$ cat src/rtl/psdi_decim_interp_if.sv
// Sample-stream bundle between the right-channel lowpass and the decimate/interpolate stage.
interface psdi_decim_interp_if #(
   parameter int unsigned DW = 18
);
   logic                 data_en;
   logic [1:0]           dec_sel;
   logic                 bypass;
   logic signed [DW-1:0] datain;
   logic signed [DW-1:0] dataout;
   logic                 dout_valid;
   logic                 anchor_strobe;

   modport master (
      output data_en, dec_sel, bypass, datain,
      input  dataout, dout_valid, anchor_strobe
   );

   modport slave (
      input  data_en, dec_sel, bypass, datain,
      output dataout, dout_valid, anchor_strobe
   );
endinterface

$ cat src/rtl/psdi_decim_interp.sv
// Keeps one sample in D (D = 1,2,4,8) and rebuilds a full-rate stream by
// linear interpolation between consecutive kept anchors; bypass is a registered pass-through.
module psdi_decim_interp #(
   parameter int unsigned DW    = 18,
   parameter int unsigned MAXSH = 3
) (
   input  logic              clock,
   input  logic              reset,
   psdi_decim_interp_if.slave bus
);
   localparam int unsigned PW = DW + 1 + MAXSH;
   localparam int unsigned SW = 2;

   logic [MAXSH-1:0]     k_q, k_n, k_last;
   logic [SW-1:0]        s_q, s_n;
   logic signed [DW-1:0] prev_q, cur_q, prev_n, cur_n, interp;
   logic signed [PW-1:0] diff, prod, shifted, sum;
   logic                 anchor;

   // Post-update anchors/shift, then prev' + floor(diff*k / 2^s')
   always_comb begin
      anchor = (k_q == '0);
      s_n    = s_q;
      prev_n = prev_q;
      cur_n  = cur_q;
      if (anchor) begin
         s_n    = bus.dec_sel;
         prev_n = cur_q;
         cur_n  = bus.datain;
      end
      diff    = PW'(cur_n) - PW'(prev_n);
      prod    = diff * $signed(PW'({1'b0, k_q}));
      shifted = prod >>> s_n;
      sum     = PW'(prev_n) + shifted;
      interp  = sum[DW-1:0];
      k_last  = MAXSH'((32'd1 << s_n) - 32'd1);
      k_n     = (k_q == k_last) ? '0 : k_q + MAXSH'(1);
   end

   always_ff @(posedge clock or posedge reset) begin
      if (reset) begin
         k_q               <= '0;
         s_q               <= '0;
         prev_q            <= '0;
         cur_q             <= '0;
         bus.dataout       <= '0;
         bus.dout_valid    <= 1'b0;
         bus.anchor_strobe <= 1'b0;
      end else begin
         bus.dout_valid    <= bus.data_en;
         bus.anchor_strobe <= bus.data_en & anchor;
         if (bus.data_en) begin
            k_q         <= k_n;
            s_q         <= s_n;
            prev_q      <= prev_n;
            cur_q       <= cur_n;
            bus.dataout <= bus.bypass ? bus.datain : interp;
         end
      end
   end
endmodule

$ cat src/flat_wrapper.sv
// flat-port wrapper written by rule: the top's interface ports become plain ports
module psdi_decim_interp_flat 
#(
   parameter int unsigned DW    = 18,
   parameter int unsigned MAXSH = 3
)
  (clock, reset, bus_data_en, bus_dec_sel, bus_bypass, bus_datain, bus_dataout, bus_dout_valid, bus_anchor_strobe);
  psdi_decim_interp_if #(.DW(DW)) bus_i ();
  input  logic clock;
  input  logic reset;
  input wire logic [$bits(bus_i.data_en)-1:0] bus_data_en;
  input wire logic [$bits(bus_i.dec_sel)-1:0] bus_dec_sel;
  input wire logic [$bits(bus_i.bypass)-1:0] bus_bypass;
  input wire logic [$bits(bus_i.datain)-1:0] bus_datain;
  output wire logic [$bits(bus_i.dataout)-1:0] bus_dataout;
  output wire logic [$bits(bus_i.dout_valid)-1:0] bus_dout_valid;
  output wire logic [$bits(bus_i.anchor_strobe)-1:0] bus_anchor_strobe;
  assign bus_i.data_en = bus_data_en;
  assign bus_i.dec_sel = bus_dec_sel;
  assign bus_i.bypass = bus_bypass;
  assign bus_i.datain = bus_datain;
  assign bus_dataout = bus_i.dataout;
  assign bus_dout_valid = bus_i.dout_valid;
  assign bus_anchor_strobe = bus_i.anchor_strobe;
  psdi_decim_interp #(.DW(DW), .MAXSH(MAXSH)) u_core (.clock(clock), .reset(reset), .bus(bus_i));
endmodule
$ cat config.mk
export PLATFORM = ihp-sg13g2
export DESIGN_NAME = psdi_decim_interp_flat
export DESIGN_NICKNAME = d
export VERILOG_FILES = /design/src/rtl/psdi_decim_interp_if.sv /design/src/rtl/psdi_decim_interp.sv /design/src/flat_wrapper.sv
export SDC_FILE = /design/constraint.sdc
export NUM_CORES = 1
export LEC_CHECK = 0
export ABC_AREA = 1
export BUFFER_PORTS_ARGS = -buffer_cell sg13g2_buf_2
export CAP_MARGIN = 20
export CORE_UTILIZATION = 55
export DETAILED_ROUTE_END_ITERATION = 8
export PLACE_DENSITY = 0.79
export SYNTH_ARGS = -nofsm -noshare
export SYNTH_HDL_FRONTEND = slang
export SYNTH_SLANG_ARGS = --single-unit
export TNS_END_PERCENT = 20
$ cat constraint.sdc
create_clock -name clock -period 5.15 [get_ports clock]
set_clock_uncertainty 0.1 [all_clocks]
set_input_delay 0.515 -clock clock [delete_from_list [all_inputs] [get_ports clock]]
set_output_delay 0.515 -clock clock [all_outputs]
set_load 0.005 [all_outputs]
# After elaboration in Yosys (flattened, before gate mapping)
# Index checks and enable logic that the tools add are counted.
# word_totals
ff_bits,61
inputBits,24
out_inout_bits,20
word_cells,22
# classes
addsub,4
multipliers,1
eq_ne,1
n_shift,2
mux,5
bitwise,1
n_reduce_logical,1
# ops
op,count
18-bit two-way mux,3
22-bit by 4-bit multiplier with 22-bit output,1
22-bit by 2-bit >>> shifter with 18-bit output,1
18-bit by 18-bit subtractor with 19-bit output,1
18-bit adder,1
"3-bit by 1-bit adder with 3-bit output, second input constant",1
3-bit equality test,1
3-bit zero test,1
3-bit two-way mux,1
"1-bit by 2-bit left shift with 3-bit output, first input constant",1
"3-bit by 1-bit subtractor with 3-bit output, second input constant",1
2-bit two-way mux,1
1-bit AND,1

# Depth between registers and ports, before layout
# Gate-level depths: netlist of the first run.
# depth
word_depth,7
ltp_mapped,50
depth_no_buf,49

# Worst setup path before layout of the first run
# No wires, ideal clock.
# synth_timing
path_kind,register to register
start,reg u_core.k_q[1]
end,reg u_core.bus.dataout[17] (netlist name)
setup_time_ns,0.119
arrival_ns,3.560
required_time_ns,4.931
slack_ns,1.371
path_stages_with_launch,43
n_path_buf,2
path_cell_list,dfrbpq_1 buf_8 nor2_2 nand2_2 buf_8 o21ai_1 xor2_1 nand2_2 nand2_2 nand2_2 nand2_2 nand2_2 nand2_2 nand3_1 nand2_2 nand3_1 nand2_2 nand3_1 [7 not listed] nor2_2 nand3_1 nand2_2 xor2_1 nand3_1 nand2_2 nand3_1 nand3_1 nand3_1 nand2_2 xnor2_1 nand3_1 nand2_2 nand2_2 nand2_2 nand3_1 nand2_1 nand2_2
# synth_via
elab_chain_cells,7
word_cells_on_any_way,9
classes_between,2 x add/sub; 1 x mul; 1 x shift; 4 x mux; 1 x reduce/logical
# synth_lines
item,line,source
start: declaration,psdi_decim_interp.sv:14,"logic [MAXSH-1:0] k_q, k_n, k_last;"
start signal: assignment,psdi_decim_interp.sv:53,k_q <= k_n;
3-bit zero test,psdi_decim_interp.sv:22,anchor = (k_q == '0);
18-bit two-way mux,psdi_decim_interp.sv:26,if (anchor) begin
18-bit by 18-bit subtractor with 19-bit output,psdi_decim_interp.sv:31,diff = PW'(cur_n) - PW'(prev_n);
22-bit by 4-bit multiplier with 22-bit output,psdi_decim_interp.sv:32,"prod = diff * $signed(PW'({1'b0, k_q}));"
22-bit by 2-bit >>> shifter with 18-bit output,psdi_decim_interp.sv:33,shifted = prod >>> s_n;
18-bit adder (*),psdi_decim_interp.sv:34,sum = PW'(prev_n) + shifted;
18-bit two-way mux (*),psdi_decim_interp.sv:57,bus.dataout <= bus.bypass ? bus.datain : interp;
# Every way passes the cells marked *; elsewhere a longest branch is shown, timed or not.
# A chain may end at the register's enable or synchronous reset.

# Worst setup path in the final report of the first run
# layout_timing
start,reg u_core.k_q[1]
end,reg u_core.bus.dataout[16] (netlist name)
# layout_via
elab_chain_cells,7
word_cells_on_any_way,9
classes_between,2 x add/sub; 1 x mul; 1 x shift; 4 x mux; 1 x reduce/logical
# layout_lines
item,line
3-bit zero test,psdi_decim_interp.sv:22
18-bit two-way mux,psdi_decim_interp.sv:26
18-bit by 18-bit subtractor with 19-bit output,psdi_decim_interp.sv:31
22-bit by 4-bit multiplier with 22-bit output,psdi_decim_interp.sv:32
22-bit by 2-bit >>> shifter with 18-bit output,psdi_decim_interp.sv:33
18-bit adder (*),psdi_decim_interp.sv:34
18-bit two-way mux (*),psdi_decim_interp.sv:57
# Marked as above.

==> key figures, run 1 <==
Clock tree
  • Hold bufs inserted after CTS: 0
  • Maximum buffer depth of the clock tree: 2
  • Later-pin clock latency in the skew report: 290 ps
  • Post_cts resized: 0
  • Number of sinks handled by clock tree synthesis: 61
  • Cell chosen for the clock root: sg13g2_buf_8
  • CTS HTree Levels: 4
  • Clock transition at the registers of the reported paths: 30 ps
  • Clock tree from TritonCTS: done
  • Post-CTS setup buffer count: 0
  • Num CTS Buffers: 17

Critical path
  • Register-to-register setup slack: 540 ps
  • Max FO, Critical Path: 8
  • Delay of the slowest critical-path stage: 260 ps
  • Data required time at the worst endpoint: 5230 ps
  • Kind of critical path: flip-flop to flip-flop
  • R2r worst-path depth: 42
  • R2r startpoint: u_core.k_q[1]
  • WP depth: 42
  • Startpoint Class: flip-flop
  • Sort of element at the end of the critical path: flip-flop
  • Crit path max-delay family: simple AND/OR/NAND/NOR gates
  • Launching element of the worst setup path: u_core.k_q[1]
  • Capture instance of the worst register-to-register path: u_core.bus.dataout[16]
  • CP max stage cell: sg13g2_dfrbpq_1
  • Worst path bufs/invs: 1
  • Cell repeated most along the worst path: sg13g2_nand2_2
  • Data arrival at the endpoint of the critical path: 4690 ps

Floorplanning
  • Number of well-tap cells placed: 0
  • Height of the die: 185 µm
  • Die Footprint: 0.0341 mm²
  • Initial core utilization: 56.0%
  • Area of the core: 0.0220 mm²
  • Floorplan die width: 185 µm
  • Standard-cell rows: 39
  • Number of ports placed on the die boundary: 44

Drt
  • Count of TritonRoute iterations in the first routing pass: 5
  • Via/cell ratio: 5.87
  • Final routed DRC violation total: 0
  • Metal4 WL: 853 µm
  • Routed wire length: 24,600 µm
  • Count of routing violations after the opening detailed-route iteration: 367
  • Sum of routed wire segments on Metal2: 12,500 µm
  • Routed length per placed instance: 19.7 µm
  • Antenna viol nets, final: 0
  • Via count: 7,326
  • Routed wl Metal3: 11,200 µm

STA
  • Final-report max-slew violation count: 0
  • Max Freq: 217 MHz
  • Crit share post-route: 89.6%
  • Transition time of the tightest slew-check pin: 418 ps
  • Setup repair after global routing missed its margin: no
  • Number of max-fanout violations in the final report: 1
  • Final setup violation count: 0
  • Final min period: 4610 ps
  • Setup TNS Final: 0 ps
  • Final hold vios: 0
  • Slew margin rel.: 83.3%

Yosys
  • Register bit count reported by yosys: 61
  • Count of different cell masters after synthesis: 30
  • Sequential cell area fraction in the yosys report: 24.3%
  • Syn_nets: 1,189
  • Post-synthesis cell count: 1,165
  • Post-synthesis instance area: 0.0123 mm²
  • Number of warnings reported in the yosys synthesis log: 1
  • Area fraction of the dominant cell type after synthesis: 24.3%
  • Prevailing post-synth register cell: sg13g2_dfrbpq_1
  • Synth top area cells: sg13g2_dfrbpq_1 24%, sg13g2_nand2_1 19%, sg13g2_nand3_1 12%
  • Cell type with the largest total area after synthesis: sg13g2_dfrbpq_1
  • Most frequent cells after synthesis: 315 x sg13g2_nand2_1, 159 x sg13g2_nand3_1, 128 x sg13g2_inv_1
  • Most frequently used cell type in the post-synthesis netlist: sg13g2_nand2_1
  • Avg Cell Area, Syn: 10.6 µm²

Placement
  • Number of buffers inserted by port buffering: 43
  • DP HPWL: 20,200 µm
  • Placed Instance Area: 0.0128 mm²
  • Routability cong.: 0.492

Final layout
  • Share of final-layout standard cells stronger than drive strength 1: 10.7%
  • Final core area utilization: 61.5%
  • Multi-input gate area in the final layout: 0.00825 mm²
  • Final cell area excluding filler cells: 0.0135 mm²
  • Antenna cells: 0
  • Sequential Area: 0.00299 mm²
  • Number of inserted filler cells in the final layout: 1,269
  • Post-layout net count: 1,270
  • Area growth from synthesis to layout: 9.95%

Global route
  • Maximum number of pins on one net before global-route repair: 17
  • Initial antenna violation count: 0
  • Overflow left after global routing: 0
  • Via count of the first global-routing pass: 7,143
  • Wire length of the first global-routing pass: 40,300 µm
  • GR Util All Layers: 9.93%

Min path
  • Class of the worst hold path: flip-flop to flip-flop
  • Number of cells on the worst hold path: 2
  • Hold Crit Endpoint: u_core.bus.dataout[5]
  • Critical hold path startpoint: u_core.bus.dataout[5]

Run
  • Number of max-capacitance violations reported: 0

Run status
  • Violated checks: max-fanout violations
  • Run status: finished, violations left
==> area by class of cell <==
cell class              count  share of cell area (%)
multi-input cells         934                    61.0
flip-flops and latches     61                    22.1
repair buffers            103                    6.11
clock buffers              17                    5.53
inverters                 129                    5.20
clock inverters             3                   0.121
==> cells by family after synthesis <==
group           Yosys count  share of synthesized area (%)
compound gates          177                           13.6
flops                    61                           24.3
simple gates            704                           47.1
buf+inv                 170                           8.71
xor+xnor                 53                           6.25
==> placed cells by master (no fill, tap or decap), drive strengths merged <==
cell type and instances:
nand4 1, xnor2 37, a21oi 50, nand2 368, a21o 16, and3 1
o21ai 108, nor2 102, nand2b 34, nor3 11, dfrbpq 61, xor2 16
nand3 159, buf 120, inv 132, and2 3, nand3b 2, nor2b 23
a22oi 3
==> metal layers <==
layer / track usage, % / part of all wire (%) / up-vias
Metal5: 0 / 0.081 / -
Metal4: 0.0922 / 3.5 / 5
Metal3: 16.5 / 46 / 154
Metal2: 23.9 / 51 / 3241
Metal1: - / - / 3926
==> state kept, by name (all words and copies together), names as in the netlist <==
| signal | count |
|---|---|
| u_core.k_q | 3 |
| u_core.bus.anchor_strobe | 1 |
| u_core.bus.dataout | 18 |
| u_core.bus.dout_valid | 1 |
| u_core.s_q | 2 |
| u_core.cur_q | 18 |
| u_core.prev_q | 18 |
==> worst max-delay path by stage <==
stage | to | slack, ps
after floorplan | u_core.bus.dataout[17] | 1370
after global placement | u_core.bus.dataout[16] | 680
after detailed placement | u_core.bus.dataout[17] | 600
after CTS | u_core.bus.dataout[16] | 570
after global routing | u_core.bus.dataout[16] | 5
final | u_core.bus.dataout[16] | 540
==> per-stage QoR <==
step | std cells | worst slack [ps] | hold slack, ps
5_1_grt | 1247 | 5.25 | 203
6_report | 1247 | 538 | 192
4_1_cts | 1245 | 569 | 193
3_5_place_dp | 1225 | 595 | 180
3_3_place_gp | 1225 | 676 | 178
2_1_floorplan | 1165 | 1370 | 166
==> worst reg2reg max path: cells and delay by family (launching register included) <==
kind	cells	stage delay (ps)
flip-flops	1	260
AND/OR/NAND/NOR	36	3260
AO/OA/AOI/OAI	1	190
XOR/XNOR	4	540
buffers and inverters	1	170
Power of run 1 is left out: the tool's default activity adds up to more than one toggle a clock period on the data nets, which glitch-free logic cannot reach.
==> run 2, diff against run 1 <==
--- a/config.mk
+++ b/config.mk
@@ -8,9 +8,9 @@
 export ABC_AREA = 1
 export BUFFER_PORTS_ARGS = -buffer_cell sg13g2_buf_2
 export CAP_MARGIN = 20
-export CORE_UTILIZATION = 55
+export CORE_UTILIZATION = 56
 export DETAILED_ROUTE_END_ITERATION = 8
-export PLACE_DENSITY = 0.79
+export PLACE_DENSITY = 0.8
 export SYNTH_ARGS = -nofsm -noshare
 export SYNTH_HDL_FRONTEND = slang
 export SYNTH_SLANG_ARGS = --single-unit
==> run 2 against run 1 <==
Effect of this change:
- the flow still finishes with violations (max-fanout violations)
- design area about the same
- die area decreased by 1.4%
- final cell count is the same
- global-route usage decreased by 0.069 points
- non-clock buffer count stayed put
- register-to-register slack gained 60 ps
- highest routed layer unchanged
==> key figures, run 2 (same netlist as run 1, synthesis figures left out) <==
Drt
  • Routed wire length: 24,300 µm (-1.5%)
  • Via count: 7,328 (+0.027%)
  • Sum of routed wire segments on Metal2: 12,100 µm (-3.5%)
  • Count of routing violations after the opening detailed-route iteration: 368 (+0.27%)
  • Metal4 WL: 895 µm (+4.9%)
  • Final routed DRC violation total: 0 (unchanged)
  • Routed length per placed instance: 19.5 µm (-1.5%)
  • Routed wl Metal3: 11,300 µm (+0.35%)
  • Count of TritonRoute iterations in the first routing pass: 4 (-1)
  • Via/cell ratio: 5.88 (about the same)
  • Antenna viol nets, final: 0 (unchanged)

Floorplanning
  • Area of the core: 0.0212 mm² (-3.5%)
  • Standard-cell rows: 38 (-2.6%)
  • Height of the die: 183 µm (-0.73%)
  • Die Footprint: 0.0336 mm² (-1.4%)
  • Number of well-tap cells placed: 0 (unchanged)
  • Floorplan die width: 183 µm (-0.73%)
  • Initial core utilization: 58.0% (+2.0 points)
  • Number of ports placed on the die boundary: 44 (unchanged)

Global route
  • Maximum number of pins on one net before global-route repair: 17 (unchanged)
  • Initial antenna violation count: 0 (unchanged)
  • Wire length of the first global-routing pass: 40,000 µm (-0.86%)
  • GR Util All Layers: 9.86% (-0.069 points)
  • Via count of the first global-routing pass: 7,165 (+0.31%)
  • Overflow left after global routing: 0 (unchanged)

Final layout
  • Commonest non-fill, non-tap cell in the layout: sg13g2_nand2_1
  • Share of final-layout standard cells stronger than drive strength 1: 10.6% (-0.080 points)
  • Final cell area excluding filler cells: 0.0135 mm² (about the same)
  • Area growth from synthesis to layout: 9.93% (about the same)
  • Post-layout net count: 1,270 (unchanged)
  • Antenna cells: 0 (unchanged)
  • Biggest regs: u_core.bus.dataout: 18 flops, u_core.cur_q: 18 flops, u_core.prev_q: 18 flops
  • Leading cell types in the layout, fill and taps excluded: 315 x sg13g2_nand2_1, 159 x sg13g2_nand3_1, 131 x sg13g2_inv_1
  • Non-filler cells, final: 1,247 (unchanged)

Clock tree
  • Clock tree from TritonCTS: done
  • CTS HTree Levels: 4 (unchanged)
  • Num CTS Buffers: 17 (unchanged)
  • Cell chosen for the clock root: sg13g2_buf_8
  • Clock transition at the registers of the reported paths: 30 ps (about the same)
  • Post-CTS setup buffer count: 0 (unchanged)
  • Post_cts resized: 0 (unchanged)
  • Maximum buffer depth of the clock tree: 2 (unchanged)
  • Number of sinks handled by clock tree synthesis: 61 (unchanged)
  • Hold bufs inserted after CTS: 0 (unchanged)
  • Later-pin clock latency in the skew report: 290 ps (about the same)

Critical path
  • Data arrival at the endpoint of the critical path: 4620 ps (-70 ps)
  • CP max stage cell: sg13g2_dfrbpq_1
  • Startpoint Class: flip-flop
  • Max FO, Critical Path: 8 (unchanged)
  • Cell repeated most along the worst path: sg13g2_nand2_2
  • Kind of critical path: flip-flop to flip-flop
  • Data required time at the worst endpoint: 5220 ps (about the same)
  • Delay of the slowest critical-path stage: 280 ps (+20 ps)
  • Sort of element at the end of the critical path: flip-flop

Run
  • Number of max-capacitance violations reported: 0 (unchanged)

Min path
  • Class of the worst hold path: flip-flop to flip-flop

Placement
  • Number of instances in the placed design: 1,227 (+0.16%)
  • Placed Instance Area: 0.0128 mm² (+0.11%)
  • Number of buffers inserted by port buffering: 43 (unchanged)
  • DP HPWL: 20,100 µm (-0.69%)
  • Routability cong.: 0.492 (about the same)
  • Placement-stage worst setup slack: 690 ps (+95.2 ps)

STA
  • Slew margin rel.: 85.1% (+1.8 points)
  • Final min period: 4550 ps (-62.4 ps)
  • Max Freq: 220 MHz (+1.4%)
  • Setup repair after global routing missed its margin: no
  • Transition time of the tightest slew-check pin: 373 ps (-44.7 ps)
  • Setup TNS Final: 0 ps (unchanged)
  • Setup slack after layout: 600 ps (+62.4 ps)
  • Final hold vios: 0 (unchanged)
  • Crit share post-route: 88.4% (-1.2 points)
  • Number of max-fanout violations in the final report: 1 (unchanged)
  • Final-report max-slew violation count: 0 (unchanged)
  • Final setup violation count: 0 (unchanged)

Run status
  • Violated checks: max-fanout violations
  • Run status: finished, violations left
[run 2: area by class of cell]
class | instances | area [µm²]
clock buffer | 17 | 749
clock inverter | 3 | 16.3
fill | 1212 | 7700
inverter | 129 | 704
multi-input combinational | 934 | 8250
sequential | 61 | 2990
timing repair buffer | 103 | 826
[run 2: path summary, 6_finish.rpt]
kind                                  startpoint  slack [ps]  cells past startpoint                     end
min in group asynchronous                  reset         410                      2       u_core.prev_q[16]
max                                u_core.k_q[0]         600                     42  u_core.bus.dataout[17]
max reg2reg                        u_core.k_q[0]         600                     42  u_core.bus.dataout[17]
max in group asynchronous                  reset        3790                      5        u_core.prev_q[6]
min                        u_core.bus.dataout[5]         190                      2   u_core.bus.dataout[5]
min reg2reg                u_core.bus.dataout[5]         190                      2   u_core.bus.dataout[5]
[run 2: metrics by stage]
step | hold WS (ps) | util (%)
6_report | 187 | 63.7
2_1_floorplan | 166 | -
5_1_grt | 202 | 63.7
4_1_cts | 191 | 63.7
3_3_place_gp | 178 | 60.1
3_5_place_dp | 181 | 60.1
[run 2: per-layer routing]
layer | part of all wire (%) | up-vias | global-route usage, %
Metal4 | 3.7 | 3 | 0.0668
Metal5 | 0.087 | - | 0
Metal1 | - | 3933 | -
Metal3 | 46 | 191 | 16.6
Metal2 | 50 | 3201 | 23.5
[run 2: worst max-delay path, delay by kind of cell, from the launching register on]
kind | cells | cell delay (ps)
flops | 1 | 280
simple gates | 36 | 3070
compound gates | 1 | 200
buf+inv | 2 | 320
xor+xnor | 3 | 430
Power of run 2 is left out for the same reason.
==> run 3, diff against run 2 <==
--- a/config.mk
+++ b/config.mk
@@ -6,11 +6,11 @@
 export NUM_CORES = 1
 export LEC_CHECK = 0
 export ABC_AREA = 1
-export BUFFER_PORTS_ARGS = -buffer_cell sg13g2_buf_2
 export CAP_MARGIN = 20
 export CORE_UTILIZATION = 56
 export DETAILED_ROUTE_END_ITERATION = 8
-export PLACE_DENSITY = 0.8
+export DONT_BUFFER_PORTS = 1
+export PLACE_DENSITY = 0.78
 export SYNTH_ARGS = -nofsm -noshare
 export SYNTH_HDL_FRONTEND = slang
 export SYNTH_SLANG_ARGS = --single-unit
==> run 3 against run 2 <==
Effect of this change:
- the flow still finishes with violations (max-fanout violations)
- utilization down 1.9 points
- routed wire length up 1.9%
- via count down 0.59%
- setup slack worse by 92 ps
- sequential share of layout area up 0.69 points
- final cell count down 3.7%
- clock-buffer cell count unchanged
- global-route usage about the same
- register-to-register slack worse by 90 ps
- critical endpoint unchanged
==> key figures, run 3 (same netlist as run 1, synthesis figures left out) <==
Run status
  • Run status: finished, violations left
  • Violated checks: max-fanout violations

Critical path
  • Data arrival at the endpoint of the critical path: 4710 ps (+90 ps)
  • Sort of element at the end of the critical path: flip-flop
  • Delay of the slowest critical-path stage: 220 ps (-60 ps)
  • Cell repeated most along the worst path: sg13g2_nand2_2
  • Max FO, Critical Path: 8 (unchanged)
  • Kind of critical path: flip-flop to flip-flop
  • Data required time at the worst endpoint: 5220 ps (about the same)
  • CP max stage cell: sg13g2_dfrbpq_1
  • R2r worst-path depth: 45 (+7.1%)
  • Startpoint Class: flip-flop

STA
  • Slew margin rel.: 83.2% (-1.9 points)
  • Crit share post-route: 90.1% (+1.8 points)
  • Number of max-fanout violations in the final report: 1 (unchanged)
  • Final min period: 4640 ps (+91.6 ps)
  • Max Freq: 215 MHz (-2.0%)
  • Final hold vios: 0 (unchanged)
  • Final setup violation count: 0 (unchanged)
  • Final-report max-slew violation count: 0 (unchanged)
  • Setup repair after global routing missed its margin: yes
  • Transition time of the tightest slew-check pin: 422 ps (+48.7 ps)

Floorplanning
  • Initial core utilization: 58.0% (unchanged)
  • Number of well-tap cells placed: 0 (unchanged)
  • Number of ports placed on the die boundary: 44 (unchanged)
  • Area of the core: 0.0212 mm² (unchanged)
  • Height of the die: 183 µm (unchanged)
  • Standard-cell rows: 38 (unchanged)
  • Floorplan die width: 183 µm (unchanged)
  • Die Footprint: 0.0336 mm² (unchanged)

Drt
  • Routed wire length: 24,700 µm (+1.9%)
  • Via count: 7,285 (-0.59%)
  • Count of routing violations after the opening detailed-route iteration: 439 (+19%)
  • Antenna viol nets, final: 0 (unchanged)
  • Via/cell ratio: 6.07 (+3.2%)
  • Routed length per placed instance: 20.6 µm (+5.8%)
  • Final routed DRC violation total: 0 (unchanged)
  • Count of TritonRoute iterations in the first routing pass: 5 (+1)

Min path
  • Class of the worst hold path: input port to flip-flop
  • Number of cells on the worst hold path: 0 (-2)

Global route
  • GR Util All Layers: 9.90% (+0.044 points)
  • Overflow left after global routing: 0 (unchanged)
  • Via count of the first global-routing pass: 7,045 (-1.7%)
  • Wire length of the first global-routing pass: 40,000 µm (about the same)
  • Maximum number of pins on one net before global-route repair: 18 (+1)
  • Initial antenna violation count: 0 (unchanged)

Clock tree
  • Hold bufs inserted after CTS: 0 (unchanged)
  • Maximum buffer depth of the clock tree: 2 (unchanged)
  • Cell chosen for the clock root: sg13g2_buf_8
  • CTS HTree Levels: 4 (unchanged)
  • Later-pin clock latency in the skew report: 290 ps (about the same)
  • Clock transition at the registers of the reported paths: 30 ps (about the same)
  • Num CTS Buffers: 17 (unchanged)
  • Number of sinks handled by clock tree synthesis: 61 (unchanged)
  • Clock tree from TritonCTS: done

Final layout
  • Final core area utilization: 61.8% (-1.9 points)
  • Biggest regs: u_core.bus.dataout: 18 flops, u_core.cur_q: 18 flops, u_core.prev_q: 18 flops
  • Sequential Area: 0.00299 mm² (unchanged)
  • Number of inserted filler cells in the final layout: 1,198 (-1.2%)
  • Post-layout net count: 1,224 (-3.6%)
  • Area growth from synthesis to layout: 6.62%
  • Commonest non-fill, non-tap cell in the layout: sg13g2_nand2_1
  • Leading cell types in the layout, fill and taps excluded: 315 x sg13g2_nand2_1, 159 x sg13g2_nand3_1, 131 x sg13g2_inv_1
  • Share of final-layout standard cells stronger than drive strength 1: 7.49% (-3.1 points)
  • Antenna cells: 0 (unchanged)
  • Multi-input gate area in the final layout: 0.00826 mm² (about the same)

Placement
  • DP HPWL: 19,900 µm (-0.70%)
  • Number of buffers inserted by port buffering: 0 (-100%)
  • Routability cong.: 0.488 (-0.77%)

Run
  • Number of max-capacitance violations reported: 0 (unchanged)
[run 3: cell types whose count changed in the layout (fill, tap and decap cells not counted), sizes merged]
| cell | previous run | this run |
|---|---|---|
| buf | 120 | 74 |
[run 3: layout make-up]
cell class	count	share of cell area (%)
Multi-Input combinational cell	934	62.9
Sequential cell	61	22.8
Clock buffer	17	5.71
Timing Repair Buffer	57	3.15
Clock inverter	3	0.124
Inverter	129	5.36
[run 3: worst max-delay path: cells and delay by family, from the launching register on]
kind / cells / cell delay [ps]
AND/OR/NAND/NOR: 38 / 3100
XOR/XNOR: 4 / 580
buffers and inverters: 2 / 340
flip-flops: 1 / 220
AO/OA/AOI/OAI: 1 / 160
[run 3: final timing paths]
check	startpoint	to	slack [ps]
worst max-delay path	u_core.k_q[2]	u_core.bus.dataout[17]	510
worst min-delay path	bus_data_en	u_core.bus.dout_valid	150
worst max register to register	u_core.k_q[2]	u_core.bus.dataout[17]	510
worst min register to register	u_core.prev_q[9]	u_core.prev_q[9]	190
max in group asynchronous	reset	u_core.bus.dataout[5]	3610
min in group asynchronous	reset	u_core.cur_q[17]	400
[run 3: repair_timing]
action | 4_1_cts | 5_1_grt
setup buffers | 0 | 1
setup endpoints to repair | 0 | 2
resized for setup | 0 | 1
[run 3: metal layers]
metal | vias up | share of wire, % | wire length, µm | track usage (%)
Metal1 | 3833 | - | - | -
Metal2 | 3259 | 49 | 12200 | 23.4
Metal3 | 189 | 46 | 11400 | 16.7
Metal4 | 4 | 4.4 | 1080 | 0.187
Metal5 | - | 0.14 | 34 | 0
[run 3: per-stage QoR]
stage	worst slack (ps)	instances	setup TNS [ps]	instance area [µm²]	hold slack (ps)
after floorplan	1370	1165	0	12300	166
after global placement	761	1180	0	12400	176
after detailed placement	619	1180	0	12400	183
after CTS	567	1200	0	13100	147
after global routing	-10.4	1201	-10.4	13100	130
final	508	1201	0	13100	154
Power of run 3 is left out for the same reason.
